--- src/rtl/svc_rv_scoreboard.sv ---
// Register-pending scoreboard for long-latency producers.
// Stalls ID on RAW/WAW hazards against pending writes and on capacity.
module svc_rv_scoreboard #(
  parameter int XREGS           = 32,
  parameter int MAX_OUTSTANDING = 4,
  parameter int BYPASS_COMPLETE = 1
) (
  input  logic                               clk,
  input  logic                               rst,
  input  logic [4:0]                         rs1_id,
  input  logic [4:0]                         rs2_id,
  input  logic                               rs1_used_id,
  input  logic                               rs2_used_id,
  input  logic [4:0]                         rd_id,
  input  logic                               reg_write_id,
  input  logic                               issue_valid,
  input  logic                               issue_long,
  input  logic                               cmpl_valid,
  input  logic [4:0]                         cmpl_rd,
  input  logic                               flush,
  output logic                               stall,
  output logic [XREGS-1:0]                   pending,
  output logic [$clog2(MAX_OUTSTANDING+1)-1:0] outstanding,
  output logic                               full
);

  localparam int CW = $clog2(MAX_OUTSTANDING+1);

  logic [XREGS-1:0] pending_q, pending_d;
  logic [CW-1:0]    cnt_q, cnt_d;
  logic             set_en, clr_en;
  logic             raw1, raw2, waw, cap;
  logic             byp1, byp2;

  assign set_en = issue_valid && issue_long
               && reg_write_id && (rd_id != 5'd0);
  assign clr_en = cmpl_valid && (cmpl_rd != 5'd0)
               && pending_q[cmpl_rd];

  assign full = (cnt_q == CW'(MAX_OUTSTANDING));

  // Same-cycle completion bypass only for readers; WAW keeps one extra cycle.
  assign byp1 = (BYPASS_COMPLETE != 0) && cmpl_valid
             && (cmpl_rd == rs1_id);
  assign byp2 = (BYPASS_COMPLETE != 0) && cmpl_valid
             && (cmpl_rd == rs2_id);

  assign raw1 = rs1_used_id && (rs1_id != 5'd0)
             && pending_q[rs1_id] && !byp1;
  assign raw2 = rs2_used_id && (rs2_id != 5'd0)
             && pending_q[rs2_id] && !byp2;
  assign waw  = reg_write_id && (rd_id != 5'd0)
             && pending_q[rd_id];
  assign cap  = issue_long && full && !cmpl_valid;

  assign stall       = raw1 | raw2 | waw | cap;
  assign pending     = pending_q;
  assign outstanding = cnt_q;

  always_comb begin
    pending_d = pending_q;
    cnt_d     = cnt_q;
    if (clr_en) pending_d[cmpl_rd] = 1'b0;
    if (set_en) pending_d[rd_id]   = 1'b1;
    case ({set_en, clr_en})
      2'b10:   cnt_d = cnt_q + CW'(1);
      2'b01:   cnt_d = cnt_q - CW'(1);
      default: cnt_d = cnt_q;
    endcase
    if (flush) begin
      pending_d = '0;
      cnt_d     = '0;
    end
    pending_d[0] = 1'b0;
  end

  always_ff @(posedge clk) begin
    if (rst) begin
      pending_q <= '0;
      cnt_q     <= '0;
    end else begin
      pending_q <= pending_d;
      cnt_q     <= cnt_d;
    end
  end

  always_ff @(posedge clk) begin
    if (!rst && !flush && set_en && !clr_en)
      assert (!full);
  end

endmodule

--- config.mk ---
export PLATFORM = ihp-sg13g2
export DESIGN_NAME = svc_rv_scoreboard
export DESIGN_NICKNAME = d
export VERILOG_FILES = /design/src/rtl/svc_rv_scoreboard.sv
export SDC_FILE = /design/constraint.sdc
export NUM_CORES = 1
export LEC_CHECK = 0
export ABC_AREA = 1
export BUFFER_PORTS_ARGS = -buffer_cell sg13g2_buf_2
export CAP_MARGIN = 25
export CORE_ASPECT_RATIO = 2
export CORE_MARGIN = 24
export CORE_UTILIZATION = 50
export DETAILED_ROUTE_END_ITERATION = 12
export HOLD_SLACK_MARGIN = 0.02
export MAX_ROUTING_LAYER = Metal4
export PLACE_DENSITY_LB_ADDON = 0.15
export SYNTH_ARGS = -nofsm -noshare
export SYNTH_HDL_FRONTEND = slang
export SYNTH_SLANG_ARGS = --single-unit
--- constraint.sdc ---
create_clock -name clk -period 3.9 [get_ports clk]
set_input_delay 0.78 -clock clk [delete_from_list [all_inputs] [get_ports clk]]
set_output_delay 0.78 -clock clk [all_outputs]
set_load 0.005 [all_outputs]
* Word-level counts from Yosys, hierarchy flattened
Cells that the tools add are included.
W data, S select, Z words.
** Cells by class
- Magnitude comparators :: 6
- Add/subtract/negate cells :: 2
- Bitwise logic cells :: 6
- Multiplexer cells :: 15
- Reduce and logical (&&, ||, !) cells :: 28
- Equal/unequal tests :: 5
** Operators with widths (count)
- $mux W32 :: 2
- $and A32 B32 Y32 :: 1
- $not A32 Y32 :: 1
- $or A32 B32 Y32 :: 1
- $lt A5 B6 Y1 const B :: 4
- $bmux W1 S5 :: 4
- $reduce_bool A5 Y1 :: 4
- $logic_and A1 B1 Y1 :: 19
- $demux W1 S5 :: 2
- $eq A5 B5 Y1 :: 2
- $ge A5 B1 Y1 const B :: 2
- $mux W1 :: 6
- $pmux W3 S2 :: 1
- $add A3 B1 Y3 const B :: 1
- $eq A3 B3 Y1 const B :: 1
- $logic_not A1 Y1 :: 3
- $or A1 B1 Y1 :: 3
- $sub A3 B1 Y3 const B :: 1
- $eq A2 B1 Y1 const B :: 1
- $eq A2 B2 Y1 const B :: 1
- $reduce_bool A2 Y1 :: 1
- $reduce_or A2 Y1 :: 1
** Storage, ports and cells
- Register bits after elaboration :: 35
- Logic and storage cells :: 65

* Depth between registers and ports, before layout
- Word-level depth :: 9
- Mapped depth :: 16
- Mapped depth without buffers :: 14

* Worst setup path before layout
Ideal clock, no wire load.
- Kind :: input -> output
- Start point :: input rs2_id[0]
- End point :: output stall
- Arrival time :: 1.612 ns
- Setup slack :: 1.508 ns
- Buffers on the path :: 2
- Required time :: 3.120 ns
- Stages :: 8
- Path through :: buf_1 > buf_1 > a21oi_1 > o21ai_1 > nand3_1 > a221oi_1 > or2_1 > nand3_1
** Between the ends
- Word-level cells in the longest chain between the ends :: 7
** Ends and longest elaborated chain
- from (decl) :: line 11 : input logic [4:0] rs2_id,
- $bmux W1 S5 (tied with other cells) :: line 51 : && pending_q[rs2_id] && !byp2;
- $mux W1 (implied by the code) (tied with other cells) :: line 51
- $logic_and A1 B1 Y1 / $logic_not A1 Y1 (equally long branches) :: line 51
- $logic_and A1 B1 Y1 * :: line 51
- $or A1 B1 Y1 * (3 in series) :: line 56 : assign stall = raw1 | raw2 | waw | cap;
- to (decl) :: line 21 : output logic stall,
Mark *: on every way between the ends. The rest lies on a longest branch, timed or not. The select of a mux whose other input is x is not followed.

* Final worst setup path
Same ends and word-level chain as after synthesis.

==> metrics <==
Chip Width=125 um; WHS=344 ps; HP Class=reg2reg; total gr overflow=0; final instance area=6750 sq um; sequential share of power=0.560; worst-case clock skew=2.93 ps; DPL Wire Length=14.0 mm; switching part of the total=0.203; worst-path fanout max=8; Max Root-Sink Buffers=2; layout cell share with drive strength beyond 1=0.204; vias in the first global route=3596; R2R Setup Slk=2170 ps; post-route ant nets=0; NetSw=172 uW; WL/cell=28.6 um; gpl congestion=0.703; core area=11300 sq um; IO Port Bufs=64; Period minus WS final=2730 ps; die area=25100 sq um; largest net degree at the start of global routing=9; Worst-Skew Late Latency=170 ps; Inserted Diodes=0; Period Utilization, post-route=0.700; # hold bufs at CTS=0; drt via density=6.49; slowest stage delay, CP=180 ps; RSZ-0062 raised after global routing=false; DRC=0; drt first pass iters=5; initial antenna violation count=0; Max Slew Vio Count=0; num rows=39; Fmax=367 MHz; outcome=finished clean; first-pass GRT wire length=26.2 mm; CTS Buf Count=9; commonest cells after routing, fill and taps aside=111 x nand2_1, 64 x buf_2, 53 x a21oi_1; Max IR drop VDD=0.00344 V; post-synthesis sequential area ratio=0.284; Well Taps=0; Top Family by Delay on Critical Path=simple AND/OR/NAND/NOR gates; final WL=17.4 mm; Mapped Cells=503; commonest non-fill, non-tap cell in the layout=nand2_1; setup ws final=1170 ps; cell repeated most along the worst path=nand3_1; clock sink total=34; flops & latches, synth=34; syn_area_per_cell=11.7 sq um; WP data required=3120 ps; Setup WS pre-CTS=1180 ps; GRT Resource Usage Total=0.134; Leak=299 nW; endpoints failing setup=0; Syn. warnings=1; Final #Nets=633; Crit. End Element=output pin; initial drt markers=433; via count=3948; Pwr Density=125 nW/um^2; Max-slew headroom=0.828; # fillers=689; Post-Syn Area=5870 sq um; Slew @ Worst Pin=432 ps; clock power share=0.329; WP data arrival=1950 ps; final number of hold-violating endpoints=0; P_int=675 uW; Starting Density=0.522; CTS H-tree lvls=3; Worst Path Buf+Inv=4; max-fanout violation count=0; Die H=201 um; clock tree root buffer cell=buf_8; total power=847 uW; Ports=66; critical path cell sequence=buf_2, buf_1, inv_1, nor2_2, a21oi_1, o21ai_1, nand3_1, nand3_1, nand2b_1, or2_1, nand3_1, buf_2; CP max stage cell=nor2_2; startpoint types=input port; logic gate share of total power=0.110; Placed Area=6500 sq um; CTS tree=done; Yosys cell types=31; cts repair resizes=0; Area growth syn-to-layout=14.9%; Post-CTS Setup Inserts=0; critical path type=in2out; Max Cap Viol=0; clk slew on worst S/H paths=20 ps; setup TNS=0 ps
-- cell usage after synthesis --
| master | n | area (sq um) |
|---|---|---|
| a21oi_1 | 53 | 481 |
| a21oi_2 | 8 | 116 |
| a221oi_1 | 8 | 116 |
| a22oi_1 | 19 | 206 |
| and2_1 | 1 | 9.07 |
| buf_1 | 18 | 131 |
| buf_16 | 2 | 90.7 |
| buf_2 | 3 | 27.2 |
| buf_4 | 1 | 14.5 |
| buf_8 | 3 | 70.8 |
| dfrbpq_1 | 34 | 1670 |
| inv_1 | 40 | 218 |
| inv_2 | 3 | 21.8 |
| inv_8 | 2 | 36.3 |
| nand2_1 | 111 | 806 |
| nand2_2 | 24 | 261 |
| nand2b_1 | 2 | 18.1 |
| nand3_1 | 30 | 272 |
| nand4_1 | 4 | 43.5 |
| nor2_1 | 39 | 283 |
| nor2_2 | 5 | 54.4 |
| nor2b_1 | 22 | 200 |
| nor3_1 | 12 | 109 |
| nor3_2 | 9 | 147 |
| nor4_1 | 1 | 10.9 |
| o21ai_1 | 42 | 381 |
| or2_1 | 1 | 9.07 |
| tiehi | 1 | 7.26 |
| tielo | 1 | 7.26 |
| xnor2_1 | 2 | 29.0 |
| xor2_1 | 2 | 29.0 |
-- worst reg2reg max path: stages, from the launching register on --
cell and delay [ps]:
dfrbpq_1 260, nor2b_1 110, nor2_1 90, nand2_1 60, nand2_1 40, nand2_1 70
nor2_1 80, nand2_2 90, nand2_2 50, buf_1 190, buf_1 180, buf_1 180
o21ai_1 90, a21oi_1 90
-- final cells by class --
class / instances / area, sq um / share of cell area
Tie cell: 35 / 254 / 0.0376
Timing Repair Buffer: 84 / 726 / 0.108
Sequential cell: 34 / 1670 / 0.247
Clock inverter: 6 / 32.7 / 0.00484
Multi-Input combinational cell: 395 / 3580 / 0.531
Inverter: 45 / 276 / 0.0409
Clock buffer: 9 / 212 / 0.0315
-- registers in the layout (all words and copies together) (netlist names) --
name and flops:
outstanding 3, pending 31
-- path summary, 6_finish.rpt --
path / start / endpoint / cells after the start
max reg2reg: pending[21]$_SDFF_PP0_ / pending[2]$_SDFF_PP0_ / 13
min reg2reg: pending[23]$_SDFF_PP0_ / pending[23]$_SDFF_PP0_ / 2
max: rs2_id[0] / stall / 12
min: pending[23]$_SDFF_PP0_ / pending[23]$_SDFF_PP0_ / 2
-- per-stage QoR --
step	cells	util
6_report	608	0.600
5_1_grt	608	0.600
4_1_cts	608	0.600
3_5_place_dp	593	0.578
3_3_place_gp	593	0.578
2_1_floorplan	536	-
-- power groups by stage --
stage	Clock [mW]	Combinational, mW	Sequential (mW)
after floorplan	0	0.0664	0.478
after global placement	0	0.0891	0.478
after detailed placement	0	0.0907	0.478
after CTS	0.281	0.0910	0.474
after global routing	0.298	0.103	0.474
final	0.279	0.0936	0.474
-- routing by layer --
layer | GRT usage | share of wire | routed length [um] | up-vias
Metal1 | - | - | - | 1879
Metal2 | 0.278 | 0.50 | 8740 | 1769
Metal3 | 0.120 | 0.37 | 6490 | 300
Metal4 | 0.00964 | 0.12 | 2130 | 0
Metal5 | - | 0 | 0 | -
-- cells by family (layout without fill, tap and decap cells) --
group           Yosys count  after routing  synth area share
other cells               2             35           0.00247
compound gates          130            130             0.221
xor+xnor                  4              4           0.00989
buf+inv                  72            144             0.104
flops                    34             34             0.284
simple gates            261            261             0.379
(Power assumes the default switching activity.)
